This design was run with modified .lib files in place of the original ASAP7 PDK's. Gate delays, capacitances and power were changed (see the excerpt below), so these are not the results of the original ASAP7. The PDK's .lef, .gds and wire RC files are unchanged.

<file path="src/rtl/ext_irq_pkg.sv">
// Register map and shared constants for the machine external interrupt controller.
package ext_irq_pkg;

    localparam logic [7:0]  REG_PENDING   = 8'h00;
    localparam logic [7:0]  REG_ENABLE    = 8'h04;
    localparam logic [7:0]  REG_THRESHOLD = 8'h08;
    localparam logic [7:0]  REG_CLAIM     = 8'h0C;
    localparam logic [7:0]  REG_PRIO_BASE = 8'h10;

    localparam int unsigned IRQ_ID_W  = 5;
    localparam logic [31:0] MEI_CAUSE = 32'h8000_000b;

endpackage

</file>
<file path="src/rtl/irq_gateway.sv">
// Per-source level gateway: latches a request until claimed, blocks re-entry until completed.
// Optional IRQ_SYNC_EN adds a 2-flop input synchronizer ahead of the gateway.
module irq_gateway (
    input  logic clock,
    input  logic reset_n,
    input  logic src,
    input  logic claim,
    input  logic complete,
    output logic pending,
    output logic in_service
);

    logic src_q;

`ifdef IRQ_SYNC_EN
    logic [1:0] sync;

    always_ff @(posedge clock) begin
        if (!reset_n) sync <= '0;
        else          sync <= {sync[0], src};
    end

    assign src_q = sync[1];
`else
    assign src_q = src;
`endif

    // pending and in_service are never both set, so claim and a new set cannot collide
    always_ff @(posedge clock) begin
        if (!reset_n) begin
            pending    <= 1'b0;
            in_service <= 1'b0;
        end else begin
            if (claim) begin
                pending    <= 1'b0;
                in_service <= 1'b1;
            end else if (src_q && !pending && !in_service) begin
                pending <= 1'b1;
            end
            if (complete) in_service <= 1'b0;
        end
    end

endmodule

</file>
<file path="src/rtl/ext_irq_ctrl.sv">
// Machine external interrupt controller: register file, priority arbiter and registered int_req/irq_id.
// Build option IRQ_SYNC_EN (in irq_gateway) synchronizes irq_src before the gateways.
module ext_irq_ctrl
    import ext_irq_pkg::*;
#(
    parameter int unsigned NUM_SRC = 8,
    parameter int unsigned PRIO_W  = 3
) (
    input  logic                clock,
    input  logic                reset_n,
    input  logic [NUM_SRC-1:0]  irq_src,
    input  logic [7:0]          reg_addr,
    input  logic [31:0]         reg_wdata,
    input  logic                reg_w_en,
    input  logic                reg_r_en,
    output logic [31:0]         reg_rdata,
    output logic                int_req,
    output logic [IRQ_ID_W-1:0] irq_id
);

    logic [NUM_SRC-1:0]  enable;
    logic [PRIO_W-1:0]   threshold;
    logic [PRIO_W-1:0]   prio [NUM_SRC];

    logic [NUM_SRC-1:0]  pend;
    logic [NUM_SRC-1:0]  in_svc;
    logic [NUM_SRC-1:0]  claim_vec;
    logic [NUM_SRC-1:0]  complete_vec;

    logic                any_elig;
    logic [IRQ_ID_W-1:0] best_id;
    logic [PRIO_W-1:0]   best_prio;

    logic [7:0]          prio_off;
    logic                prio_hit;
    logic                claim_hit;
    logic                unused_bits;

    assign prio_off    = reg_addr - REG_PRIO_BASE;
    assign prio_hit    = (reg_addr >= REG_PRIO_BASE) && (prio_off[1:0] == 2'b00);
    assign claim_hit   = (reg_addr == REG_CLAIM);
    assign unused_bits = ^{reg_wdata, in_svc};

    genvar g;
    for (g = 0; g < NUM_SRC; g++) begin : g_gw
        irq_gateway u_gw (
            .clock      (clock),
            .reset_n    (reset_n),
            .src        (irq_src[g]),
            .claim      (claim_vec[g]),
            .complete   (complete_vec[g]),
            .pending    (pend[g]),
            .in_service (in_svc[g])
        );
    end

    // Ascending scan with strict '>' gives ties to the lowest ID
    always_comb begin
        any_elig  = 1'b0;
        best_id   = '0;
        best_prio = '0;
        for (int unsigned i = 0; i < NUM_SRC; i++) begin
            if (pend[i] && enable[i] && (prio[i] > threshold) &&
                (!any_elig || (prio[i] > best_prio))) begin
                any_elig  = 1'b1;
                best_prio = prio[i];
                best_id   = IRQ_ID_W'(i + 1);
            end
        end
    end

    always_comb begin
        claim_vec    = '0;
        complete_vec = '0;
        for (int unsigned i = 0; i < NUM_SRC; i++) begin
            claim_vec[i]    = reg_r_en && claim_hit && any_elig &&
                              (best_id == IRQ_ID_W'(i + 1));
            complete_vec[i] = reg_w_en && claim_hit &&
                              (reg_wdata[IRQ_ID_W-1:0] == IRQ_ID_W'(i + 1));
        end
    end

    always_comb begin
        reg_rdata = '0;
        if (reg_r_en) begin
            case (reg_addr)
                REG_PENDING:   reg_rdata[NUM_SRC-1:0]  = pend;
                REG_ENABLE:    reg_rdata[NUM_SRC-1:0]  = enable;
                REG_THRESHOLD: reg_rdata[PRIO_W-1:0]   = threshold;
                REG_CLAIM:     reg_rdata[IRQ_ID_W-1:0] = best_id;
                default: begin
                    for (int unsigned i = 0; i < NUM_SRC; i++) begin
                        if (prio_hit && (prio_off[7:2] == 6'(i))) reg_rdata[PRIO_W-1:0] = prio[i];
                    end
                end
            endcase
        end
    end

    always_ff @(posedge clock) begin
        if (!reset_n) begin
            enable    <= '0;
            threshold <= '0;
            for (int unsigned i = 0; i < NUM_SRC; i++) prio[i] <= '0;
            int_req   <= 1'b0;
            irq_id    <= '0;
        end else begin
            if (reg_w_en) begin
                if (reg_addr == REG_ENABLE)    enable    <= reg_wdata[NUM_SRC-1:0];
                if (reg_addr == REG_THRESHOLD) threshold <= reg_wdata[PRIO_W-1:0];
                for (int unsigned i = 0; i < NUM_SRC; i++) begin
                    if (prio_hit && (prio_off[7:2] == 6'(i))) prio[i] <= reg_wdata[PRIO_W-1:0];
                end
            end
            int_req <= any_elig;
            irq_id  <= best_id;
        end
    end

endmodule

</file>
<file path="config.mk">
export PLATFORM = asap7
export DESIGN_NAME = ext_irq_ctrl
export DESIGN_NICKNAME = d
export VERILOG_FILES = /design/src/rtl/ext_irq_pkg.sv /design/src/rtl/irq_gateway.sv /design/src/rtl/ext_irq_ctrl.sv
export SDC_FILE = /design/constraint.sdc
export NUM_CORES = 1
export LEC_CHECK = 0
export BC_NLDM_LIB_FILES = /design/modified/asap7sc7p5t_AO_RVT_FF_nldm_211120.lib /design/modified/asap7sc7p5t_INVBUF_RVT_FF_nldm_220122.lib /design/modified/asap7sc7p5t_OA_RVT_FF_nldm_211120.lib /design/modified/asap7sc7p5t_SIMPLE_RVT_FF_nldm_211120.lib /design/modified/asap7sc7p5t_SEQ_RVT_FF_nldm_220123.lib
export BUFFER_PORTS_ARGS = -buffer_cell BUFx2_ASAP7_75t_R
export CORE_UTILIZATION = 35
export CORNER = BC
export DETAILED_ROUTE_END_ITERATION = 10
export GPL_TIMING_DRIVEN = 0
export PLACE_DENSITY = 0.68
export SYNTH_ARGS = -nofsm -noshare
export SYNTH_HDL_FRONTEND = slang
export SYNTH_HIERARCHICAL = 1
export SYNTH_MINIMUM_KEEP_SIZE = 0
export SYNTH_SLANG_ARGS = --single-unit
</file>
<file path="constraint.sdc">
# times in ps, capacitances in fF
create_clock -name clock -period 683 [get_ports clock]
set_input_delay 34.15 -clock clock [delete_from_list [all_inputs] [get_ports clock]]
set_output_delay 34.15 -clock clock [all_outputs]
set_load 10 [all_outputs]
</file>
<file path="asap7_excerpts/config.mk">
# Some lines of asap7/config.mk
# The design's config.mk overrides what is set with ?=.
export DONT_USE_CELLS          = *x1p*_ASAP7* *xp*_ASAP7*
export DONT_USE_CELLS          += SDF* ICG*
export IO_PLACER_H             ?= M4
export IO_PLACER_V             ?= M5
export PLACE_DENSITY ?= 0.60
export MIN_ROUTING_LAYER       ?= M2
export MIN_CLK_ROUTING_LAYER   ?= M4
export MAX_ROUTING_LAYER       ?= M7
</file>
<file path="asap7_excerpts/tech.lef">
# Some lines of asap7/lef/asap7_tech_1x_201209.lef
LAYER M1
  TYPE ROUTING ;
  DIRECTION VERTICAL ;
  PITCH 0.036 ;
  WIDTH 0.018 ;
END M1
LAYER M2
  TYPE ROUTING ;
  DIRECTION HORIZONTAL ;
  WIDTH 0.018 ;
  PITCH 0.045 0.036 ;
END M2
LAYER M3
  TYPE ROUTING ;
  DIRECTION VERTICAL ;
  PITCH 0.036 ;
  WIDTH 0.018 ;
END M3
LAYER M4
  TYPE ROUTING ;
  DIRECTION HORIZONTAL ;
  PITCH 0.048 ;
  WIDTH 0.024 ;
END M4
LAYER M5
  TYPE ROUTING ;
  DIRECTION VERTICAL ;
  PITCH 0.048 ;
  WIDTH 0.024 ;
END M5
LAYER M6
  TYPE ROUTING ;
  DIRECTION HORIZONTAL ;
  PITCH 0.064 ;
  WIDTH 0.032 ;
END M6
LAYER M7
  TYPE ROUTING ;
  DIRECTION VERTICAL ;
  PITCH 0.064 ;
  WIDTH 0.032 ;
  TYPE ROUTING ;
  DIRECTION VERTICAL ;
END M7
# Some lines of asap7/lef/asap7sc7p5t_28_R_1x_220121a.lef
SITE asap7sc7p5t
  CLASS CORE ;
  SIZE 0.054 BY 0.270 ;
END asap7sc7p5t
</file>
<file path="asap7_excerpts/setRC.tcl">
# Some lines of asap7/setRC.tcl
# kohm/um and fF/um, for estimates until the routed wires are extracted.
set_layer_rc -layer M2 -resistance 4.62311E-02 -capacitance 1.84542E-01
set_layer_rc -layer M3 -resistance 3.63251E-02 -capacitance 1.53955E-01
set_layer_rc -layer M4 -resistance 2.03083E-02 -capacitance 1.89434E-01
set_layer_rc -layer M5 -resistance 1.93005E-02 -capacitance 1.71593E-01
set_layer_rc -layer M6 -resistance 1.18619E-02 -capacitance 1.76146E-01
set_layer_rc -layer M7 -resistance 1.25311E-02 -capacitance 1.47030E-01
set_wire_rc -signal -resistance 3.23151E-02 -capacitance 1.73323E-01
set_wire_rc -clock -resistance 5.13971E-02 -capacitance 1.44549E-01
</file>
<file path="asap7_excerpts/modified/cells.lib">
/* modified .lib (not the original values) */
/* Excerpt of the modified library that the flow read. Cells: for some kinds of gate, the type with
   the most total area after synthesis of run 1. Some cells of the worst setup path after layout of
   run 1 are included. Delay tables are given for some arcs of that path, cut to the rows and
   columns near its slews and loads. Further tables are examples, with their first few index points
   only. Units and nominal conditions, the same in each file, are given once. Other cells,
   attributes and tables are omitted. */
/* /design/modified/asap7sc7p5t_AO_RVT_FF_nldm_211120.lib (modified) */
library (asap7sc7p5t_AO_RVT_FF_nldm_211120) {
  delay_model : table_lookup;
  capacitive_load_unit (1,ff);
  leakage_power_unit : "1pW";
  time_unit : "1ps";
  voltage_unit : "1V";
  input_threshold_pct_fall : 50;
  input_threshold_pct_rise : 50;
  nom_voltage : 0.77;
  output_threshold_pct_fall : 50;
  output_threshold_pct_rise : 50;
  slew_lower_threshold_pct_fall : 10;
  slew_lower_threshold_pct_rise : 10;
  slew_upper_threshold_pct_fall : 90;
  slew_upper_threshold_pct_rise : 90;
  lu_table_template (delay_template_7x7_x1) {
    variable_1 : input_net_transition;
    variable_2 : total_output_net_capacitance;
  }
  cell (AO211x2_ASAP7_75t_R) {
    area : 0.23328;
    leakage_power () {
      value : 118.499;
    }
    pin (Y) {
      direction : output;
      function : "(A1 * A2) + (B) + (C)";
      max_capacitance : 92.16;
    }
    pin (A1) {
      direction : input;
      capacitance : 0.99904;
    }
    pin (A2) {
      direction : input;
      capacitance : 0.946684;
    }
    pin (B) {
      direction : input;
      capacitance : 0.903784;
    }
    pin (C) {
      direction : input;
      capacitance : 0.944065;
    }
  }
  cell (AO21x2_ASAP7_75t_R) {
    area : 0.10206;
    pin (Y) {
      direction : output;
      function : "(A1 * A2) + (B)";
      max_capacitance : 92.16;
      timing () {
        related_pin : "A2";
        timing_sense : positive_unate;
        timing_type : combinational;
        cell_rise (delay_template_7x7_x1) {
          index_1 ("20, 40");
          index_2 ("1.44, 2.88, 5.76, 11.52");
          values ( \
            "11.8903, 13.4528, 16.1553, 21.078", \
            "14.2237, 15.8112, 18.5718, 23.5192" \
          );
        }
      }
    }
    pin (A1) {
      direction : input;
      capacitance : 0.619635;
    }
    pin (A2) {
      direction : input;
      capacitance : 0.635558;
    }
    pin (B) {
      direction : input;
      capacitance : 0.635811;
    }
  }
}
/* /design/modified/asap7sc7p5t_INVBUF_RVT_FF_nldm_220122.lib (modified) */
library (asap7sc7p5t_INVBUF_RVT_FF_nldm_211120) {
  lu_table_template (delay_template_7x7_x1) {
    variable_1 : input_net_transition;
    variable_2 : total_output_net_capacitance;
  }
  cell (BUFx2_ASAP7_75t_R) {
    area : 0.0729;
    leakage_power () {
      value : 44.3591;
    }
    pin (Y) {
      direction : output;
      function : "A";
      max_capacitance : 92.16;
    }
    pin (A) {
      direction : input;
      capacitance : 0.502027;
    }
  }
  cell (BUFx6f_ASAP7_75t_R) {
    area : 0.1458;
    pin (Y) {
      direction : output;
      function : "A";
      max_capacitance : 184.32;
      timing () {
        related_pin : "A";
        timing_sense : positive_unate;
        timing_type : combinational;
        cell_rise (delay_template_7x7_x1) {
          index_1 ("10, 20, 40");
          index_2 ("5.76, 11.52");
          values ( \
            "15.7454, 18.9195", \
            "18.5301, 21.7179", \
            "22.3681, 25.6358" \
          );
        }
      }
    }
    pin (A) {
      direction : input;
      capacitance : 1.15985;
    }
  }
  cell (INVx1_ASAP7_75t_R) {
    area : 0.04374;
    leakage_power () {
      value : 29.0284;
    }
    pin (Y) {
      direction : output;
      function : "!A";
      max_capacitance : 46.08;
    }
    pin (A) {
      direction : input;
      capacitance : 0.786273;
    }
  }
  cell (INVx2_ASAP7_75t_R) {
    area : 0.05832;
    pin (Y) {
      direction : output;
      function : "!A";
      max_capacitance : 92.16;
      timing () {
        related_pin : "A";
        timing_sense : negative_unate;
        timing_type : combinational;
        cell_fall (delay_template_7x7_x1) {
          index_1 ("10, 20");
          index_2 ("5.76, 11.52");
          values ( \
            "7.02866, 11.2733", \
            "8.91513, 13.2365" \
          );
        }
      }
    }
    pin (A) {
      direction : input;
      capacitance : 1.51852;
    }
  }
}
/* /design/modified/asap7sc7p5t_OA_RVT_FF_nldm_211120.lib (modified) */
library (asap7sc7p5t_OA_RVT_FF_nldm_211120) {
  lu_table_template (delay_template_7x7_x1) {
    variable_1 : input_net_transition;
    variable_2 : total_output_net_capacitance;
  }
  power_lut_template (power_template_7x7_x1) {
    variable_1 : input_transition_time;
    variable_2 : total_output_net_capacitance;
  }
  cell (OA211x2_ASAP7_75t_R) {
    area : 0.11664;
    leakage_power () {
      value : 69.2181;
    }
    pin (Y) {
      direction : output;
      function : "(A1 * B * C) + (A2 * B * C)";
      max_capacitance : 92.16;
      timing () {
        related_pin : "A1";
        timing_sense : positive_unate;
        timing_type : combinational;
        cell_fall (delay_template_7x7_x1) {
          index_1 ("10, 20");
          index_2 ("1.44, 2.88");
          values ( \
            "17.7703, 19.8966", \
            "19.4083, 21.5218" \
          );
        }
      }
      internal_power () {
        related_pin : "C";
        when : "(!A1 * A2 * B)";
        rise_power (power_template_7x7_x1) {
          index_1 ("5, 10");
          index_2 ("1.44, 2.88");
          values ( \
            "0.360388, 0.369809", \
            "0.357046, 0.366148" \
          );
        }
      }
    }
    pin (A1) {
      direction : input;
      capacitance : 0.551989;
    }
    pin (A2) {
      direction : input;
      capacitance : 0.581827;
    }
    pin (B) {
      direction : input;
      capacitance : 0.445757;
    }
    pin (C) {
      direction : input;
      capacitance : 0.456206;
    }
  }
}
/* /design/modified/asap7sc7p5t_SIMPLE_RVT_FF_nldm_211120.lib (modified) */
library (asap7sc7p5t_SIMPLE_RVT_FF_nldm_250407) {
  lu_table_template (delay_template_7x7) {
    variable_1 : input_net_transition;
    variable_2 : total_output_net_capacitance;
  }
  power_lut_template (power_template_7x7) {
    variable_1 : input_transition_time;
    variable_2 : total_output_net_capacitance;
  }
  cell (AND2x2_ASAP7_75t_R) {
    area : 0.08748;
    cell_leakage_power : 51.1781;
    leakage_power () {
      value : 51.1781;
    }
    pin (Y) {
      direction : output;
      function : "(A * B)";
      max_capacitance : 92.16;
      timing () {
        related_pin : "A";
        timing_sense : positive_unate;
        timing_type : combinational;
        cell_rise (delay_template_7x7) {
          index_1 ("5, 10, 20");
          index_2 ("1.44, 2.88");
          values ( \
            "15.0996, 17.6851", \
            "16.1074, 18.6905", \
            "17.9061, 20.5029" \
          );
        }
      }
    }
    pin (A) {
      direction : input;
      capacitance : 0.452422;
    }
    pin (B) {
      direction : input;
      capacitance : 0.461609;
    }
  }
  cell (MAJx2_ASAP7_75t_R) {
    area : 0.13122;
    cell_leakage_power : 90.0204;
    leakage_power () {
      value : 90.0204;
    }
    pin (Y) {
      direction : output;
      function : "(A * B) + (A * C) + (B * C)";
      max_capacitance : 92.16;
      timing () {
        related_pin : "A";
        timing_sense : positive_unate;
        timing_type : combinational;
        cell_rise (delay_template_7x7) {
          index_1 ("5, 10, 20");
          index_2 ("1.44, 2.88, 5.76");
          values ( \
            "11.0522, 12.7622, 15.6873", \
            "12.0128, 13.7201, 16.6381", \
            "13.9129, 15.6151, 18.5264" \
          );
        }
      }
    }
    pin (A) {
      direction : input;
      capacitance : 0.580878;
    }
    pin (B) {
      direction : input;
      capacitance : 1.10062;
    }
    pin (C) {
      direction : input;
      capacitance : 0.947813;
    }
  }
  cell (NAND2x1_ASAP7_75t_R) {
    area : 0.08748;
    cell_leakage_power : 51.116;
    leakage_power () {
      value : 51.116;
    }
    pin (Y) {
      direction : output;
      function : "(!A) + (!B)";
      max_capacitance : 46.08;
      timing () {
        related_pin : "A";
        timing_sense : negative_unate;
        timing_type : combinational;
        cell_rise (delay_template_7x7) {
          index_1 ("5, 10, 20");
          index_2 ("0.72, 1.44");
          values ( \
            "5.42846, 6.83004", \
            "6.57579, 7.98574", \
            "8.60601, 10.2836" \
          );
        }
      }
      internal_power () {
        related_pin : "B";
        rise_power (power_template_7x7) {
          index_1 ("5, 10, 20");
          index_2 ("0.72, 1.44, 2.88");
          values ( \
            "0.233093, 0.254846, 0.274749", \
            "0.212594, 0.231467, 0.253419", \
            "0.205348, 0.216638, 0.231785" \
          );
        }
      }
    }
    pin (A) {
      direction : input;
      capacitance : 0.992662;
    }
    pin (B) {
      direction : input;
      capacitance : 0.994106;
    }
  }
  cell (NOR2x1_ASAP7_75t_R) {
    area : 0.08748;
    cell_leakage_power : 37.157;
    leakage_power () {
      value : 37.157;
    }
    pin (Y) {
      direction : output;
      function : "(!A * !B)";
      max_capacitance : 46.08;
      timing () {
        related_pin : "A";
        timing_sense : negative_unate;
        timing_type : combinational;
        cell_rise (delay_template_7x7) {
          index_1 ("5, 10, 20");
          index_2 ("0.72, 1.44, 2.88");
          values ( \
            "7.2763, 9.30214, 13.2644", \
            "8.58328, 10.6738, 14.6559", \
            "10.2671, 12.7595, 17.1843" \
          );
        }
      }
    }
    pin (A) {
      direction : input;
      capacitance : 0.958707;
    }
    pin (B) {
      direction : input;
      capacitance : 0.971687;
    }
  }
  cell (OR2x2_ASAP7_75t_R) {
    area : 0.08748;
    pin (Y) {
      direction : output;
      function : "(A) + (B)";
      max_capacitance : 92.16;
      timing () {
        related_pin : "B";
        timing_sense : positive_unate;
        timing_type : combinational;
        cell_fall (delay_template_7x7) {
          index_1 ("5, 10");
          index_2 ("1.44, 2.88, 5.76");
          values ( \
            "10.8708, 12.5104, 15.2586", \
            "11.8695, 13.5121, 16.2588" \
          );
        }
      }
    }
    pin (A) {
      direction : input;
      capacitance : 0.493742;
    }
    pin (B) {
      direction : input;
      capacitance : 0.491956;
    }
  }
  cell (OR3x1_ASAP7_75t_R) {
    area : 0.08748;
    cell_leakage_power : 67.7102;
    leakage_power () {
      value : 67.7102;
    }
    pin (Y) {
      direction : output;
      function : "(A) + (B) + (C)";
      max_capacitance : 46.08;
    }
    pin (A) {
      direction : input;
      capacitance : 0.562178;
    }
    pin (B) {
      direction : input;
      capacitance : 0.527341;
    }
    pin (C) {
      direction : input;
      capacitance : 0.55579;
    }
  }
  cell (TIELOx1_ASAP7_75t_R) {
    area : 0.04374;
    cell_leakage_power : 1.20633;
    leakage_power () {
      value : 1.20633;
    }
    pin (L) {
      direction : output;
      function : "0";
    }
  }
}
/* /design/modified/asap7sc7p5t_SEQ_RVT_FF_nldm_220123.lib (modified) */
library (asap7sc7p5t_SEQ_RVT_FF_nldm_220123) {
  lu_table_template (delay_template_7x7) {
    variable_1 : input_net_transition;
    variable_2 : total_output_net_capacitance;
  }
  power_lut_template (passive_power_template_7x1) {
    variable_1 : input_transition_time;
  }
  cell (DFFHQNx1_ASAP7_75t_R) {
    area : 0.2916;
    leakage_power () {
      value : 117.544;
    }
    pin (QN) {
      direction : output;
      function : "IQN";
      max_capacitance : 46.08;
      timing () {
        related_pin : "CLK";
        timing_sense : non_unate;
        timing_type : rising_edge;
        cell_rise (delay_template_7x7) {
          index_1 ("10, 20, 40");
          index_2 ("0.72, 1.44");
          values ( \
            "31.4417, 34.3712", \
            "33.7236, 36.6902", \
            "37.0218, 39.9938" \
          );
        }
      }
    }
    pin (CLK) {
      direction : input;
      capacitance : 0.52723;
      internal_power () {
        when : "(!D * !QN)";
        fall_power (passive_power_template_7x1) {
          index_1 ("5, 10, 20");
          values ( \
            "0.810231, 0.803691, 0.79787" \
          );
        }
      }
    }
    pin (D) {
      direction : input;
      capacitance : 0.627563;
    }
    ff (IQN,IQNN) {
      clocked_on : "CLK";
      next_state : "!D";
    }
  }
}
</file>
Results with the modified .lib:
Word level (Yosys, flattened, before mapping) --
Memories as Yosys holds them, arrays and structs flattened. Cells that the tools add are included.
Storage, ports and cells: memories kept 1, register bits 33, output and inout port bits 38, memory bits (writable) 24
Memories:
- prio | words 8, width 3, rd ports 8, clocked after memory_dff 0, write ports 8, RTL line ext_irq_ctrl.sv:23 | logic [PRIO_W-1:0] prio [NUM_SRC];
Cells by class: reduce and logical (&&, ||, !) cells 118, eq/ne operators 26, $lt $le $gt $ge 16, muxes and demuxes 76, add/sub/neg operators 1, bitwise operators 9
Operator list (count):
- 3-bit 2-to-1 mux | 23
- 1-bit logical AND | 67
- 3-bit greater-than comparator | 15
- 1-bit 2-to-1 mux | 42
- 5-bit by 3-bit equality test with 1-bit output, second input constant | 8
- 5-bit 2-to-1 mux | 7
- 2-bit OR reduction | 16
- 6-bit by 3-bit equality test with 1-bit output, second input constant | 4
- 1-bit zero test | 23
- 5-bit by 2-bit equality test with 1-bit output, second input constant | 4
- 8-bit by 4-bit equality test with 1-bit output, second input constant | 2
- 6-bit by 2-bit equality test with 1-bit output, second input constant | 2
- 3-bit case mux with 4 select lines | 1
- 5-bit by 1-bit equality test with 1-bit output, second input constant | 2
- 5-bit by 4-bit equality test with 1-bit output, second input constant | 2
- 8-bit by 3-bit equality test with 1-bit output, second input constant | 1
- 8-bit by 5-bit >= comparator with 1-bit output, second input constant | 1
- 8-bit zero test | 1
- 8-bit 2-to-1 mux | 1
- 1-bit OR | 8
- 8-bit by 5-bit subtractor with 8-bit output, second input constant | 1
- 1-bit logical OR | 7
- 6-bit by 1-bit equality test with 1-bit output, second input constant | 1
- 6-bit zero test | 1
- 5 further kinds | 6

Depth between registers and ports, before layout --
Gate-level depths: netlist of run 1. An unclocked memory read counts as a cell.
word-level depth 35, gate-level depth with buffers 25

Cells and area by module --
The synthesis of run 1 kept the hierarchy.
By module, submodules not included:
- ext_irq_ctrl | cells an instance 507, sequential area each 11.664 sq um, times used 1, area each 57.110 sq um
- irq_gateway | cells an instance 9, sequential area each 0.583 sq um, times used 8, area each 1.137 sq um

Worst setup path after synthesis of run 1 --
No wires, ideal clock.
path kind register to output, start reg threshold[2], end out reg_rdata[0], stages on the path, launching flop included 24, buffers on the path 5, path slack 259.2 ps, data required time 648.8 ps, arrival 389.6 ps, cells stage by stage DFFHQNx1 > BUFx6f > INVx4 > BUFx12f > AND2x4 > OR4x1 > BUFx6f > OAI21x1 > OA211x2 > OAI21x1 > AO21x2 > OA211x2 > AO21x2 > AO221x2 > AO21x1 > AO32x2 > OA211x2 > AO21x1 > OR2x2 > OA211x2 > BUFx6f > OAI21x1 > BUFx6f > AO32x1
Between the ends: word-level cells in the longest chain between the ends 33
RTL lines:
- start, declared | RTL line ext_irq_ctrl.sv:22 | logic [PRIO_W-1:0] threshold;
- start signal, assigned | RTL line ext_irq_ctrl.sv:110 | if (reg_addr == REG_THRESHOLD) threshold <= reg_wdata[PRIO_W-1:0];
- 3-bit greater-than comparator | RTL line ext_irq_ctrl.sv:63 | if (pend[i] && enable[i] && (prio[i] > threshold) &&
- 1-bit logical AND | RTL line ext_irq_ctrl.sv:63
- 3-bit 2-to-1 mux / 1-bit 2-to-1 mux (equally long branches) | RTL line ext_irq_ctrl.sv:63
- 3-bit greater-than comparator / 1-bit zero test (equally long branches) | RTL line ext_irq_ctrl.sv:64 | (!any_elig || (prio[i] > best_prio))) begin
- 1-bit logical OR | RTL line ext_irq_ctrl.sv:64
- 1-bit logical AND | RTL line ext_irq_ctrl.sv:63
- 3-bit 2-to-1 mux / 1-bit 2-to-1 mux (equally long branches) | RTL line ext_irq_ctrl.sv:63
- 3-bit greater-than comparator / 1-bit zero test (equally long branches) | RTL line ext_irq_ctrl.sv:64
- [... 17 more ...]
- 1-bit logical AND | RTL line ext_irq_ctrl.sv:63
- 3-bit 2-to-1 mux / 1-bit 2-to-1 mux (equally long branches) | RTL line ext_irq_ctrl.sv:63
- 3-bit greater-than comparator / 1-bit zero test (equally long branches) | RTL line ext_irq_ctrl.sv:64
- 1-bit logical OR | RTL line ext_irq_ctrl.sv:64
- 1-bit logical AND | RTL line ext_irq_ctrl.sv:63
- 5-bit 2-to-1 mux (*) | RTL line ext_irq_ctrl.sv:63
- 3-bit case mux with 4 select lines (*) | RTL line ext_irq_ctrl.sv:86 | case (reg_addr)
- 8-bit 2-to-1 mux (*) | RTL line ext_irq_ctrl.sv:85 | if (reg_r_en) begin
- end, declared | RTL line ext_irq_ctrl.sv:16 | output logic [31:0] reg_rdata,
Mark *: on every way between the ends. The rest lies on a longest branch, timed or not.

Final worst setup path of run 1 --
start reg threshold[1], end out reg_rdata[0]
Same word-level chain as after synthesis.

Use of the excerpt's cells after synthesis of run 1 --
Instances and area:
- DFFHQNx1 | count 56, total area 16.330 sq um
- OA211x2 | count 75, total area 8.748 sq um
- NAND2x1 | count 57, total area 4.986 sq um
- INVx1 | count 88, total area 3.849 sq um
- BUFx2 | count 48, total area 3.499 sq um
- AND2x2 | count 30, total area 2.624 sq um
- AO211x2 | count 10, total area 2.333 sq um
- OR3x1 | count 20, total area 1.750 sq um
- OR2x2 | count 18, total area 1.575 sq um
- MAJx2 | count 11, total area 1.443 sq um
- NOR2x1 | count 12, total area 1.050 sq um
- BUFx6f | count 5, total area 0.729 sq um
- AO21x2 | count 2, total area 0.204 sq um
- INVx2 | count 1, total area 0.058 sq um
- TIELOx1 | count 1, total area 0.044 sq um
- other types (26) | count 145, total area 16.986 sq um
- all cells | count 579, total area 66.208 sq um

Slew, load and delay along the final worst setup path of run 1 --
Extracted parasitics: loads include the wires, and delays are computed at the effective capacitance, not at the whole load.
Start of the path: path kind register to output, clock arrival at the launching flip-flop 50.0 ps
Arc by arc:
- DFFHQNx1 | arc CLK -> QN, edge in and out rise -> rise, input wire delay 0.0 ps, slew at the input 26.3 ps, output load 1.21 fF, cell delay 36.7 ps, arrival at the output 86.7 ps
- BUFx6f | arc A -> Y, edge in and out rise -> rise, input wire delay 0.1 ps, slew at the input 13.9 ps, output load 7.79 fF, cell delay 17.3 ps, arrival at the output 104.1 ps
- INVx2 | arc A -> Y, edge in and out rise -> fall, input wire delay 2.0 ps, slew at the input 14.3 ps, output load 11.21 fF, cell delay 11.1 ps, arrival at the output 117.2 ps
- OA211x2 | arc C -> Y, edge in and out fall -> fall, input wire delay 1.9 ps, slew at the input 21.1 ps, output load 1.33 fF, cell delay 24.4 ps, arrival at the output 143.5 ps
- OR4x1 | arc D -> Y, edge in and out fall -> fall, input wire delay 0.1 ps, slew at the input 8.2 ps, output load 1.48 fF, cell delay 19.4 ps, arrival at the output 163.0 ps
- BUFx6f | arc A -> Y, edge in and out fall -> fall, input wire delay 0.2 ps, slew at the input 9.4 ps, output load 8.04 fF, cell delay 16.9 ps, arrival at the output 180.1 ps
- OAI21x1 | arc A1 -> Y, edge in and out fall -> rise, input wire delay 0.9 ps, slew at the input 12.2 ps, output load 7.08 fF, cell delay 19.5 ps, arrival at the output 200.5 ps
- OA211x2 | arc A2 -> Y, edge in and out rise -> rise, input wire delay 0.4 ps, slew at the input 36.4 ps, output load 3.80 fF, cell delay 23.3 ps, arrival at the output 224.2 ps
- OAI21x1 | arc A1 -> Y, edge in and out rise -> fall, input wire delay 0.3 ps, slew at the input 13.6 ps, output load 7.43 fF, cell delay 15.5 ps, arrival at the output 240.0 ps
- AO21x2 | arc A1 -> Y, edge in and out fall -> fall, input wire delay 0.5 ps, slew at the input 30.1 ps, output load 4.16 fF, cell delay 17.8 ps, arrival at the output 258.3 ps
- OAI21x1 | arc A1 -> Y, edge in and out fall -> rise, input wire delay 0.4 ps, slew at the input 10.0 ps, output load 5.80 fF, cell delay 16.6 ps, arrival at the output 275.3 ps
- AO21x2 | arc A2 -> Y, edge in and out rise -> rise, input wire delay 0.2 ps, slew at the input 30.1 ps, output load 3.66 fF, cell delay 15.1 ps, arrival at the output 290.6 ps
- AOI221x1 | arc A2 -> Y, edge in and out rise -> fall, input wire delay 0.3 ps, slew at the input 10.0 ps, output load 1.97 fF, cell delay 11.4 ps, arrival at the output 302.4 ps
- OR3x1 | arc C -> Y, edge in and out fall -> fall, input wire delay 0.2 ps, slew at the input 18.4 ps, output load 1.22 fF, cell delay 15.9 ps, arrival at the output 318.5 ps
- AO32x2 | arc A3 -> Y, edge in and out fall -> fall, input wire delay 0.1 ps, slew at the input 7.5 ps, output load 4.85 fF, cell delay 20.4 ps, arrival at the output 339.0 ps
- OA211x2 | arc A1 -> Y, edge in and out fall -> fall, input wire delay 0.5 ps, slew at the input 12.8 ps, output load 0.74 fF, cell delay 17.2 ps, arrival at the output 356.8 ps
- AO21x1 | arc B -> Y, edge in and out fall -> fall, input wire delay 0.1 ps, slew at the input 7.1 ps, output load 2.16 fF, cell delay 11.9 ps, arrival at the output 368.8 ps
- OR2x2 | arc B -> Y, edge in and out fall -> fall, input wire delay 0.4 ps, slew at the input 9.3 ps, output load 0.62 fF, cell delay 10.8 ps, arrival at the output 379.9 ps
- OA211x2 | arc A2 -> Y, edge in and out fall -> fall, input wire delay 0.0 ps, slew at the input 4.0 ps, output load 1.21 fF, cell delay 16.3 ps, arrival at the output 396.3 ps
- BUFx6f | arc A -> Y, edge in and out fall -> fall, input wire delay 0.1 ps, slew at the input 8.0 ps, output load 9.26 fF, cell delay 16.0 ps, arrival at the output 412.4 ps
- OAI21x1 | arc A1 -> Y, edge in and out fall -> rise, input wire delay 3.0 ps, slew at the input 16.6 ps, output load 3.86 fF, cell delay 14.5 ps, arrival at the output 429.9 ps
- BUFx6f | arc A -> Y, edge in and out rise -> rise, input wire delay 0.5 ps, slew at the input 22.4 ps, output load 6.73 fF, cell delay 19.3 ps, arrival at the output 449.7 ps
- AO32x1 | arc A1 -> Y, edge in and out rise -> rise, input wire delay 0.3 ps, slew at the input 11.8 ps, output load 1.14 fF, cell delay 12.2 ps, arrival at the output 462.1 ps
- BUFx2 | arc A -> Y, edge in and out rise -> rise, input wire delay 0.2 ps, slew at the input 7.7 ps, output load 10.17 fF, cell delay 27.8 ps, arrival at the output 490.1 ps
End of the path: arrival 491.1 ps, data required time 648.8 ps, path slack 157.8 ps

Results with the modified .lib:
==> results of run 1 <==
==> repair_timing <==
action,in CTS,in global routing
hold buffers,4,1
resized for setup,0,0
endpoints found under the hold margin,4,1
setup endpoints to repair,0,0
==> area by class of cell <==
cell class	count	area [µm²]	area share, %
buffer	60	5.103	6.892
clock buffer	5	0.5103	0.6892
clock inverter	3	0.2916	0.3939
inverter	90	3.995	5.396
multi-input combinational	372	40.74	55.02
sequential	56	16.33	22.06
tap	100	2.916	3.939
tie	25	1.094	1.477
timing repair buffer	42	3.062	4.135
==> synth_stat cells (2+ instances only) <==
library cell | n | share of area [%]
AND3x1 | 19 | 2.5
AO32x1 | 4 | 0.70
NAND2x1 | 57 | 7.5
AO21x1 | 19 | 2.5
AND2x2 | 30 | 4.0
MAJx2 | 11 | 2.2
OA211x2 | 75 | 13
AO21x2 | 2 | 0.31
OR3x1 | 20 | 2.6
AOI221x1 | 2 | 0.62
BUFx6f | 5 | 1.1
NOR2x1 | 12 | 1.6
DFFHQNx1 | 56 | 25
AND2x4 | 9 | 2.0
AO211x2 | 10 | 3.5
BUFx4f | 3 | 0.53
BUFx3 | 3 | 0.40
AND5x1 | 2 | 0.35
OA21x2 | 15 | 2.3
AO221x1 | 4 | 0.88
AND4x2 | 6 | 1.1
AO22x1 | 4 | 0.79
OR4x1 | 4 | 0.62
OAI21x1 | 16 | 2.8
BUFx2 | 48 | 5.3
INVx1 | 88 | 5.8
AOI21x1 | 10 | 1.8
OA22x2 | 5 | 1.1
OA222x2 | 4 | 1.1
AOI211x1 | 3 | 0.79
OR2x2 | 18 | 2.4
AOI22x1 | 6 | 1.3
==> how the worst min path moves through the flow <==
stage / slack [ps] / startpoint / to
finish: 9 / irq_src[3] / g_gw[3].u_gw/pending
global route: 6 / irq_src[3] / g_gw[3].u_gw/pending
CTS: 0.7 / reg_wdata[3] / enable[3]
detailed placement: 42 / g_gw[7].u_gw/pending / g_gw[7].u_gw/pending
global placement: 42 / g_gw[7].u_gw/pending / g_gw[7].u_gw/pending
floorplan: 41 / g_gw[7].u_gw/pending / g_gw[7].u_gw/pending
==> power breakdown <==
part           internal [mW]  total [mW]  switching (mW)
clock network         0.0198      0.0670          0.0472
logic                 0.0125      0.0366          0.0241
registers              0.138       0.138        0.000588
total                  0.170       0.242          0.0719
==> state kept, by name, indices dropped and copies added, names as in the netlist <==
name,cells
g_gw.u_gw/in_service,8
irq_id,4
threshold,3
int_req,1
g_gw.u_gw/pending,8
prio,24
enable,8
==> worst register-to-register path, stage by stage (launching register included) <==
cell      delay, ps
DFFHQNx1         37
BUFx6f           17
INVx2            13
OA211x2          26
OR4x1            19
BUFx6f           17
OAI21x1          20
OA211x2          24
OAI21x1          16
AO21x2           18
OAI21x1          17
AO21x2           15
AOI221x1         12
OR3x1            16
AO32x2           20
OA211x2          18
AO21x1           12
OR2x2            11
OA211x2          16
BUFx6f           16
OAI21x1          18
BUFx6f           20
AND4x2           28
INVx1             4
OA211x2          19
==> through the flow <==
| step | cell area (µm²) | utilization [%] |
|---|---|---|
| 2_1_floorplan | 67.26 | - |
| 3_3_place_gp | 72.87 | 39.35 |
| 3_5_place_dp | 72.87 | 39.35 |
| 4_1_cts | 73.96 | 39.94 |
| 5_1_grt | 74.04 | 39.98 |
| 6_report | 74.04 | 39.98 |
==> routing by layer <==
layer / vias up / track usage [%] / routed length [µm]
M4: 54 / 1.629 / 121
M6: 0 / 0 / 0
M1: 2108 / - / -
M2: 2861 / 18.43 / 635
M5: 0 / 2.174 / 54
M3: 285 / 15.04 / 747
M7: - / 0 / 0
==> cell families (layout without fill, tap and decap cells) <==
logic type,after synthesis,in the layout
AO/OA/AOI/OAI,181,181
adder cells (fa/ha/maj),11,11
buffers and inverters,150,200
flip-flops,56,56
other,1,25
AND/OR/NAND/NOR,180,180
==> results.md, run 1 <==
Worst setup path:
- STA classifies the critical path startpoint as a flop.
- At the worst endpoint, the required time is 649 ps.
- Data arrives at the worst endpoint at 491 ps.
- The buffer and inverter count on the worst path is 6.
- The family with the most delay on the worst path is compound AO/OA/AOI/OAI gates.
- The worst setup path startpoint is threshold[1].
- The reg2reg setup slack is ~240 ps.
- Following the worst setup path forward leads to its endpoint at reg_rdata[0].
- Traced cell by cell, the critical path runs through BUFx6f > INVx2 > OA211x2 > OR4x1 > BUFx6f > OAI21x1 > OA211x2 > OAI21x1 > AO21x2 > OAI21x1 > AO21x2 > AOI221x1 > OR3x1 > AO32x2 > OA211x2 > AO21x1 > OR2x2 > OA211x2 > BUFx6f > OAI21x1 > BUFx6f > AO32x1 > BUFx2.
- The startpoint identified for the worst register-to-register timing path is threshold[1].
- The critical-path cell with the highest stage delay is DFFHQNx1.
- The worst setup path is captured at a primary output.
- In this run the number of cells on the critical path is 23.
- The type of the worst setup path is reg -> out.
- The maximum net fanout on the critical path is 10.
- The number of cell instances on the worst register-to-register path is 24.
- The worst register-to-register path ends at g_gw[1].u_gw/pending.
- The largest incremental delay on the critical path is 37 ps.

Synth:
- The adder-cell share of the synthesized area is under 10%.
- The netlist uses 41 different library cells.
- The cell area that synthesis handed to floorplanning was between 60 and 70 µm².
- Summing the areas of all and, or, nand and nor instances in the mapped netlist gives 25.19% of the synthesized area.
- Summing the areas of all compound-gate instances in the mapped netlist gives 34.16% of the synthesized area.
- After synthesis, the largest family of logic cells by area is compound AO/OA/AOI/OAI gates.
- The post-synthesis sequential area ratio is 24.66%.
- In this run, synthesis produced a sequential element count of 56.
- The synthesized instance count is 579.
- A synthesized cell averages around 0.11 µm².
- The async set or reset register ratio after synthesis is 0%.
- For this run, the leading register cell type out of synthesis is DFFHQNx1.
- The synthesized netlist devotes 0% of its cell area to XOR and XNOR gates.
- The synthesis warning total is 40.

Flow run:
- Across the run, the number of max-cap violations was 0.

Status:
- The flow ran to the end, and the final reports show no timing, DRC or antenna violations.

Hold path:
- Along the worst hold path, the cell count comes to 3.
- The tightest min-delay check is of the in -> reg type.

STA:
- The aggregate negative setup slack is 0 ps.
- Static timing analysis puts the maximum clock frequency at 1.904 GHz.
- The smallest clock period supported by the final layout is computed as 525.2 ps.
- The total count of hold-check failures in the final report is 0.
- The final cycle utilization of the critical path is 76.90%.
- The worst path meets setup with 157.8 ps of slack.
- The normalized max-slew margin is 85.27%.
- Setup repair after global routing left no endpoint under its margin.
- The max-slew violation count is 0.
- The worst hold slack across all endpoints is 8.824 ps.
- The worst clock skew is 4.783 ps.
- The slew at the pin with the worst max-slew slack is between 40 and 50 ps.
- Setup violations remaining at the end of the flow were counted as 0.

Route:
- The DRC violation count after routing is 0.
- The first-pass detailed-route iteration total is 4.
- The routed length per placed instance is 2.070 µm.
- Wires add up to around 1600 µm.
- The number of vias per cell is 7.049.
- The detail route stage leaves a number of antenna-violating nets equal to 0.
- The detailed router finished its first iteration with 157 violations.
- The overall via count from detail_route is 5,308.

Layout:
- The count of cells in the finished layout, fillers not included, comes to 753.
- The post-route netlist has between 40% and 50% of its cells at a drive strength greater than 1.
- In the layout the commonest cells are BUFx2, INVx1, OA211x2, NAND2x1, DFFHQNx1.
- Counting the fill cells in the layout gives 962.
- Relative to the synthesized area, the layout overhead comes to 11.83%.
- The repair_antennas step left the layout with diodes totalling 0.
- At the end of the flow, the number of nets in the layout was 704.
- The most common library cell in the layout ignoring fill and taps is BUFx2.

Die:
- The placeable core region is 185.2 µm².
- In this run the core area contains 50 standard-cell rows.
- The die width is roughly 16 µm.
- Once the floorplan was initialized, standard cells occupied 35.76% of the core.
- The height of the die is 15.75 µm.
- The die footprint is 248.2 µm².
- For this design the top-level I/O count stands at 90.

GRT:
- Entering global routing, the biggest net connects 21 pins.
- The via count of the first global-routing pass is ~4,700.
- Summed over all layers, the global routing overflow is 0.
- For this run, the total global-route usage over all layers was measured as 7.687%.
- The first global-routing pass estimated 2406 µm of wire.

Clock tree:
- The register clock-pin slew on the reported worst setup and hold paths is 30 ps.
- The H-tree depth is 2.
- For this design, the sink count on the clock tree is 56.
- For the worst-skew pair, the clock arrives at the later sink with an insertion delay of 52 ps.
- The number of buffers created by CTS is 5.
- The root buffer selected by CTS is BUFx4.
- TritonCTS built the clock tree.
- The number of buffers inserted by post-CTS setup repair is 0.
- Counting along the longest clock path gives a buffer depth of 2.

Placement:
- The post-detailed-placement half-perimeter wirelength is 1228 µm.
- After detailed placement, the design holds a cell count of 740.
- The count of buffers from port buffering is 37.
- The weighted congestion at the end of routability-driven global placement is 0.5942.
- The post-placement worst setup slack is roughly 220 ps.

Power and ir drop:
- The final total power is ~240 µW.
- The power density of the placed cells is 3267 nW/µm².
- Across the VDD grid, the largest voltage drop is 1.108 mV.
- For this design the static power due to leakage is about 38 nW.
No activity file was read; power rests on OpenSTA's default activity.
==> run 2, diff against run 1 <==
==> constraint.sdc (replaced) <==
# times in ps, capacitances in fF
create_clock -name clock -period 490 [get_ports clock]
set_input_delay 24.5 -clock clock [delete_from_list [all_inputs] [get_ports clock]]
set_output_delay 24.5 -clock clock [all_outputs]
set_load 10 [all_outputs]
Results with the modified .lib:
==> results.md, run 2 (synthesis gave the netlist of run 1 again) <==
Status:
- The flow ran to the end, and the final reports show no timing, DRC or antenna violations.

GRT:
- The fraction of M4 tracks used by global routing is 1.677% (+0.048 points).
- The wire length of the first global-routing pass was 2415 µm (+0.37%).
- The via count of the first global-routing pass came to 4,779 (+1.5%).
- The M3 global-route usage came to 15.20% (+0.16 points).
- The remaining global-route overflow is 0 (unchanged).
- The largest net degree at the start of global routing came to 21 (unchanged).
- The most used routing layer is M2.
- The routing usage on M2 came to 18.28% (-0.14 points).
- The total routing usage reported by global routing is 7.704% (+0.017 points).

Worst setup path:
- The capturing point of the worst reg2reg path is g_gw[1].u_gw/pending.
- In this run the worst setup path begins at threshold[1].
- The most critical setup path has its endpoint at reg_rdata[3].
- The worst endpoint data arrival time is 451 ps (-40 ps).
- The launch point of the worst reg-to-reg path is threshold[2].
- The critical path capture point type is a primary output.
- The type of the worst setup path is reg -> out.
- The maximum net fanout on the critical path was 10 (unchanged).
- The reg2reg setup slack is 55 ps (-180 ps).
- The data required time of the critical path is 466 ps (-183 ps).
- STA classifies the critical path startpoint as a flop.
- The number of cell instances on the worst register-to-register path is 24 (unchanged).

Layout:
- The number of nets at the end of the flow is 724 (+2.8%).
- The antenna diode count is 0 (unchanged).
- The number of flip-flops under the largest register name is 24 (unchanged).
- Counting flops per register, the top entry is prio.
- The library cells used most frequently in the layout, excluding fill and tap cells, are BUFx2, INVx1, OA211x2, NAND2x1, DFFHQNx1.
- The ratio of cells with drive above 1 in the final layout is 47.55% (+1.8 points).
- The number of fill cells is 952 (-1.0%).
- The most common library cell in the layout ignoring fill and taps is BUFx2.
- Relative to the synthesized area, the layout overhead comes to 14.62%.

Route:
- The overall via count from detail_route was 5,427 (+2.2%).
- The DRC violation count after routing was 0 (unchanged).
- The count of routing violations after the opening detailed-route iteration is 137 (-13%).
- The routed length per placed instance is 2.043 µm (-1.3%).
- The M4 routed wirelength came to 128 µm (+5.8%).
- The count of nets left with antenna violations after detail routing is 0 (unchanged).
- The number of vias per cell is 7.021 (-0.40%).
- The total wire length after detailed routing is 1579 µm (+1.3%).
- The first-pass detailed-route iteration total is 4 (unchanged).
- The M3 wire length is 762 µm (+2.0%).
- The routed length on M2 came to 632 µm (-0.47%).

Die:
- The height of the die is 15.75 µm (unchanged).
- The die width is 15.75 µm (unchanged).
- The initial standard-cell utilization of the core is 35.76% (unchanged).
- The total I/O pin count is 90 (unchanged).
- The placement row count is 50 (unchanged).
- The placeable core region is 185.2 µm² (unchanged).
- The die footprint came to 248.2 µm² (unchanged).

Power and ir drop:
- The worst-case vdd ir drop is 1.551 mV (+40%).
- The power density of the placed cells was 4464 nW/µm² (+37%).
- The leakage power is 39.34 nW (+3.0%).
- The final total power is 338.8 µW (+40%).

Hold path:
- The startpoint identified for the worst hold timing path is reg_wdata[7].
- The tightest min-delay check is of the in -> reg type.

Clock tree:
- The register clock-pin slew on the reported worst setup and hold paths is 26 ps (-4 ps).
- The maximum buffer depth of the clock tree was 2 (unchanged).
- The number of buffers created by CTS is 5 (unchanged).
- TritonCTS built the clock tree.
- The root buffer selected by CTS is BUFx4.
- The TritonCTS sink count came to 56 (unchanged).
- The clock insertion delay at the later pin of the skew report is 53 ps (about the same).
- The H-tree depth came to 2 (unchanged).

STA:
- The total count of hold-check failures in the final report is 0 (unchanged).
- The max-slew violation count is 0 (unchanged).
- The total of endpoints with negative setup slack in the final report came to 0 (unchanged).
- The normalized max-slew margin is 85.36% (+0.091 points).
- Of the available clock period, the critical path in the final layout requires 96.97%.
- Setup repair after global routing left no endpoint under its margin.
- The slew at the pin with the worst max-slew slack is 46.86 ps (-0.2914 ps).
- Subtracting the final worst setup slack from the clock period gives about 480 ps.
- Based on the critical path, the design can be clocked at up to 2.105 GHz.
- The worst clock skew is 4.614 ps (-0.1688 ps).
- The aggregate negative setup slack is 0 ps (unchanged).

Placement:
- The weighted congestion at the end of routability-driven global placement is 0.5942 (unchanged).
- The count of buffers from port buffering was 37 (unchanged).
- The post-detailed-placement half-perimeter wirelength is 1228 µm (unchanged).

Flow run:
- The number of max-cap violations is 0 (unchanged).
==> run 2: changes by cell type in the layout (fill, tap and decap cells not counted) <==
cell	change
BUFx3	+10
AND3x1	-1
INVx2	-1
BUFx2	+7
BUFx6f	+3
AND3x2	+1
INVx3	+1
==> run 2: final cells by class <==
| cell class | count | area [µm²] | area share, % |
|---|---|---|---|
| inverter | 90 | 4.010 | 5.283 |
| tap | 100 | 2.916 | 3.842 |
| sequential | 56 | 16.33 | 21.52 |
| buffer | 58 | 4.811 | 6.340 |
| clock inverter | 3 | 0.2916 | 0.3842 |
| tie | 25 | 1.094 | 1.441 |
| multi-input combinational | 372 | 40.75 | 53.70 |
| timing repair buffer | 64 | 5.176 | 6.820 |
| clock buffer | 5 | 0.5103 | 0.6724 |
==> run 2: where the power goes <==
part / switching (mW) / total, mW / internal [mW]
registers: 0.000809 / 0.193 / 0.192
logic: 0.0340 / 0.0529 / 0.0189
clock network: 0.0656 / 0.0932 / 0.0276
==> run 2: worst min-delay path by stage <==
stage                                       to  slack, ps  depth (start not counted)
after floorplan                      enable[3]         32                          1
after global placement    g_gw[7].u_gw/pending         42                          2
after detailed placement  g_gw[7].u_gw/pending         42                          2
after CTS                 g_gw[0].u_gw/pending        0.2                          3
after global routing                 enable[7]        0.8                          3
final                                enable[7]          3                          3
==> run 2: routing by layer <==
layer  vias up  share of wire, %
M7           -                 0
M5           0               3.5
M4          58               8.1
M3         314                48
M2        2907                40
M1        2148                 -
M6           0                 0
==> run 2: repair_timing <==
action / 4_1_cts / 5_1_grt
pin swaps: 4 / 3
setup endpoints to repair: 4 / 4
resized for setup: 10 / 4
hold endpoints to repair: 11 / 5
setup buffers: 4 / 7
hold buffers: 11 / 5
==> run 2: worst max-delay path: stages, from the launching register on <==
cell	delay [ps]
DFFHQNx1	37
BUFx6f	16
INVx3	8
OA211x2	23
OR4x1	31
AO211x2	15
OA211x2	23
OA211x2	17
AO21x2	14
OA211x2	18
AO21x2	14
AO221x2	18
AO21x1	10
AO32x2	19
OA211x2	17
AO21x1	12
OR2x2	11
OA211x2	16
BUFx6f	16
OA211x2	18
OA211x2	18
BUFx6f	18
==> run 2: metrics by stage <==
stage | hold slack (ps) | cell area (µm²) | utilization (%) | worst slack (ps) | std cells
floorplan | 31.67 | 67.26 | - | 72.68 | 603
global placement | 42.22 | 72.87 | 39.35 | 37.89 | 740
detailed placement | 42.44 | 72.87 | 39.35 | 36.88 | 740
CTS | 0.2335 | 75.12 | 40.57 | 1.230 | 763
global route | 0.8311 | 75.89 | 40.98 | 0.6658 | 773
finish | 2.844 | 75.89 | 40.98 | 14.86 | 773
==> run 3, diff against run 2 <==
--- a/config.mk
+++ b/config.mk
@@ -14,6 +14,4 @@
 export PLACE_DENSITY = 0.68
 export SYNTH_ARGS = -nofsm -noshare
 export SYNTH_HDL_FRONTEND = slang
-export SYNTH_HIERARCHICAL = 1
-export SYNTH_MINIMUM_KEEP_SIZE = 0
 export SYNTH_SLANG_ARGS = --single-unit
Results with the modified .lib:
==> results.md, run 3 <==
Die:
- The total I/O pin count is 90 (unchanged).
- The placeable core region is 183.0 µm² (-1.2%).
- The initial standard-cell utilization of the core is 35.55% (-0.20 points).
- The die width was 15.63 µm (-0.76%).
- The die footprint came to 244.4 µm² (-1.5%).
- The placement row count was 50 (unchanged).
- The height of the die was 15.63 µm (-0.76%).

GRT:
- The global routing stage identified its most utilized layer as M2.
- The largest net degree at the start of global routing is 19 (-9.5%).
- The remaining global-route overflow is 0 (unchanged).
- The via count of the first global-routing pass is 4,727 (-1.1%).
- The fraction of M4 tracks used by global routing came to 1.932% (+0.26 points).
- The routing usage on M2 is 18.13% (-0.16 points).
- The total routing usage reported by global routing is 7.782% (+0.078 points).
- The M3 global-route usage is 15.51% (+0.31 points).
- The wire length of the first global-routing pass is 2408 µm (-0.29%).

STA:
- The total of endpoints with negative setup slack in the final report is 0 (unchanged).
- The slew at the pin with the worst max-slew slack is 44.72 ps (-2.140 ps).
- The aggregate negative setup slack came to 0 ps (unchanged).
- The worst clock skew was 3.953 ps (-0.6610 ps).
- The final critical-path required period is 480.6 ps (+5.463 ps).
- The final cycle utilization of the critical path is 98.08% (+1.1 points).
- Setup repair after global routing could not meet its margin everywhere.
- The max-slew violation count is 0 (unchanged).
- The fmax came to 2.081 GHz (-1.1%).
- The normalized max-slew margin came to 86.02% (+0.67 points).
- The total count of hold-check failures in the final report is 0 (unchanged).

Synth:
- The area share of the leading cell type in the synthesized netlist was 25.10% (+0.44 points).
- Ranked by instance count, the synthesized netlist is headed by INVx1, NAND2x1, DFFHQNx1.
- The async set or reset register ratio after synthesis is 0% (unchanged).
- The total standard cell area after synthesis came to 65.06 µm² (-1.7%).
- The most frequently used cell type in the post-synthesis netlist is INVx1.
- The post-synthesis sequential area ratio is 25.10% (+0.44 points).
- The average size of a mapped cell came to 0.1135 µm² (-0.71%).
- In the synthesized netlist the dominant register cell turns out to be DFFHQNx1.
- The number of library cell types mapped by synthesis was 40 (-2.4%).
- After synthesis, the cell types taking the most area are DFFHQNx1, OA211x2, NAND2x1.
- The cell type contributing the most total cell area after synthesis is DFFHQNx1.
- The synthesis warning total is 1 (-98%).
- The synthesized instance count is 573 (-1.0%).
- The register bit count reported by yosys is 56 (unchanged).

Status:
- The run finished with clean final reports.

Flow run:
- The number of max-cap violations came to 0 (unchanged).

Worst setup path:
- The critical path launch point type is a flop.
- The data required time of the critical path came to 466 ps (about the same).
- The worst setup path is captured at a primary output.
- The worst endpoint data arrival time is 456 ps (+5 ps).
- The reg2reg setup slack is 80 ps (+25 ps).
- The critical path starts at threshold[2].
- The number of cell instances on the worst register-to-register path is 23 (-4.2%).
- In this run the critical register-to-register path is launched from threshold[2].
- The maximum net fanout on the critical path is 8 (-2).
- The critical path is of the reg -> out type.
- The endpoint identified for the worst register-to-register timing path is g_gw[7].u_gw.pending.
- The termination of the worst setup path is reg_rdata[3].

Route:
- The first-pass detailed-route iteration total came to 4 (unchanged).
- The overall via count from detail_route is 5,469 (+0.77%).
- The count of routing violations after the opening detailed-route iteration is 94 (-31%).
- The M3 wire length was 761 µm (-0.13%).
- The total wire length after detailed routing is 1578 µm (about the same).
- The M4 routed wirelength is 164 µm (+28%).
- The routed length per placed instance was 2.010 µm (-1.6%).
- The number of vias per cell is 6.967 (-0.77%).
- The count of nets left with antenna violations after detail routing came to 0 (unchanged).
- The routed length on M2 is 600 µm (-5.1%).
- The DRC violation count after routing was 0 (unchanged).

Clock tree:
- The root buffer selected by CTS is BUFx4.
- The H-tree depth is 2 (unchanged).
- The maximum buffer depth of the clock tree is 2 (unchanged).
- The register clock-pin slew on the reported worst setup and hold paths is 28 ps (about the same).
- The number of buffers created by CTS was 5 (unchanged).
- The clock tree from TritonCTS is done.
- The clock insertion delay at the later pin of the skew report is 51 ps (about the same).
- The TritonCTS sink count is 56 (unchanged).

Layout:
- The finished layout cell area is 76.82 µm² (+1.2%).
- The number of flip-flops under the largest register name is 24 (unchanged).
- The register ranked first by flip-flop count is prio.
- The antenna diode count came to 0 (unchanged).
- The ratio of cells with drive above 1 in the final layout is 44.38% (-3.2 points).
- The library cells used most frequently in the layout, excluding fill and tap cells, are BUFx2, INVx1, NAND2x1, DFFHQNx1, OA211x2.
- Leaving out fill and tap cells, the most frequent cell in the layout is BUFx2.
- The number of nets at the end of the flow is 736 (+1.7%).
- The area growth from synthesis to layout is 18.09%.

Power and ir drop:
- The worst-case vdd ir drop is 1.938 mV (+25%).
- The leakage power came to 38.85 nW (-1.3%).
- The power density of the placed cells is 4484 nW/µm² (+0.45%).

Hold path:
- The worst hold path belongs to the class in -> reg.

Placement:
- The count of buffers from port buffering is 40 (+8.1%).
- The instance area after placement was 71.94 µm² (-1.3%).
- The weighted congestion at the end of routability-driven global placement is 0.5594 (-5.9%).
- The post-detailed-placement half-perimeter wirelength is 1264 µm (+3.0%).
-- run 3: cell count changes in the layout (fill, tap and decap cells not counted), moves of 6 or more --
cell / before / now
BUFx2: 97 / 106
AO21x1: 19 / 45
NOR2x1: 12 / 18
BUFx3: 13 / 21
OA211x2: 75 / 54
AND2x4: 9 / 1
INVx1: 88 / 62
AO211x2: 10 / 3
AND4x2: 6 / 0
-- run 3: cells by family (layout without fill, tap and decap cells) --
| family | after synthesis | in the layout | share of synthesized area, % |
|---|---|---|---|
| buf+inv | 120 | 208 | 10.85 |
| compound gates | 189 | 189 | 34.49 |
| other cells | 1 | 25 | 0.06723 |
| flops | 56 | 56 | 25.10 |
| simple gates | 195 | 195 | 27.07 |
| fa+ha+maj | 12 | 12 | 2.420 |
-- run 3: worst min path at each step --
| stage | start | to | cells past startpoint |
|---|---|---|---|
| after global routing | reg_wdata[6] | enable[6] | 3 |
| final | reg_wdata[6] | enable[6] | 3 |
| after CTS | reg_wdata[6] | enable[6] | 3 |
| after detailed placement | g_gw[6].u_gw.in_service | g_gw[6].u_gw.in_service | 1 |
| after global placement | g_gw[3].u_gw.in_service | g_gw[3].u_gw.in_service | 1 |
| after floorplan | g_gw[3].u_gw.in_service | g_gw[3].u_gw.in_service | 1 |
-- run 3: worst max-delay path: stages, from the launching register on --
cell	delay (ps)
DFFHQNx1	37
BUFx6f	19
INVx2	10
AO21x1	10
OA31x2	21
OA31x2	17
AO21x2	9
AOI211x1	17
OAI21x1	20
AOI211x1	18
OA21x2	14
OA211x2	18
OR3x2	21
AO211x2	11
OA211x2	19
OR2x2	13
OA211x2	19
AO221x1	17
AO21x1	11
AOI211x1	9
BUFx6f	17
AO21x1	8
AND3x1	21
BUFx6f	19
-- run 3: area by class of cell --
type	count	area, µm²
Inverter	64	2.829
Timing Repair Buffer	81	6.648
Tap cell	100	2.916
Buffer	55	4.228
Clock buffer	6	0.6561
Multi-Input combinational cell	396	41.70
Clock inverter	2	0.4082
Sequential cell	56	16.34
Tie cell	25	1.094
Fill cell	974	106.2
-- run 3: through the flow --
| stage | util, % | std cells | total power [mW] | setup WS, ps | hold WS [ps] |
|---|---|---|---|---|---|
| 6_report | 41.98 | 785 | 0.3445 | 9.400 | 3.002 |
| 3_5_place_dp | 39.31 | 737 | 0.2525 | 34.78 | 29.40 |
| 4_1_cts | 41.18 | 771 | 0.3436 | 0.09101 | 0.3691 |
| 3_3_place_gp | 39.31 | 737 | 0.2525 | 36.44 | 29.05 |
| 5_1_grt | 41.98 | 785 | 0.3519 | -5.337 | 0.6083 |
| 2_1_floorplan | - | 597 | 0.2422 | 64.34 | 28.52 |
-- run 3: layer usage --
layer	vias up	part of all wire [%]
M7	-	0
M6	0	0
M5	0	3.2
M4	54	10
M3	309	48
M2	2914	38
M1	2192	-
-- run 3: timing repair --
action	4_1_cts	5_1_grt
hold buffers	17	1
setup endpoints to repair	4	4
setup buffers	9	14
pin swaps	2	15
resized for setup	10	14
hold endpoints to repair	17	1
-- run 3: report_power, final --
part           leakage, nW  switching (mW)  internal, mW
clock                0.402          0.0634        0.0325
sequential            7.19         0.00154         0.192
combinational         31.2          0.0346        0.0207
total                 38.8          0.0995         0.245
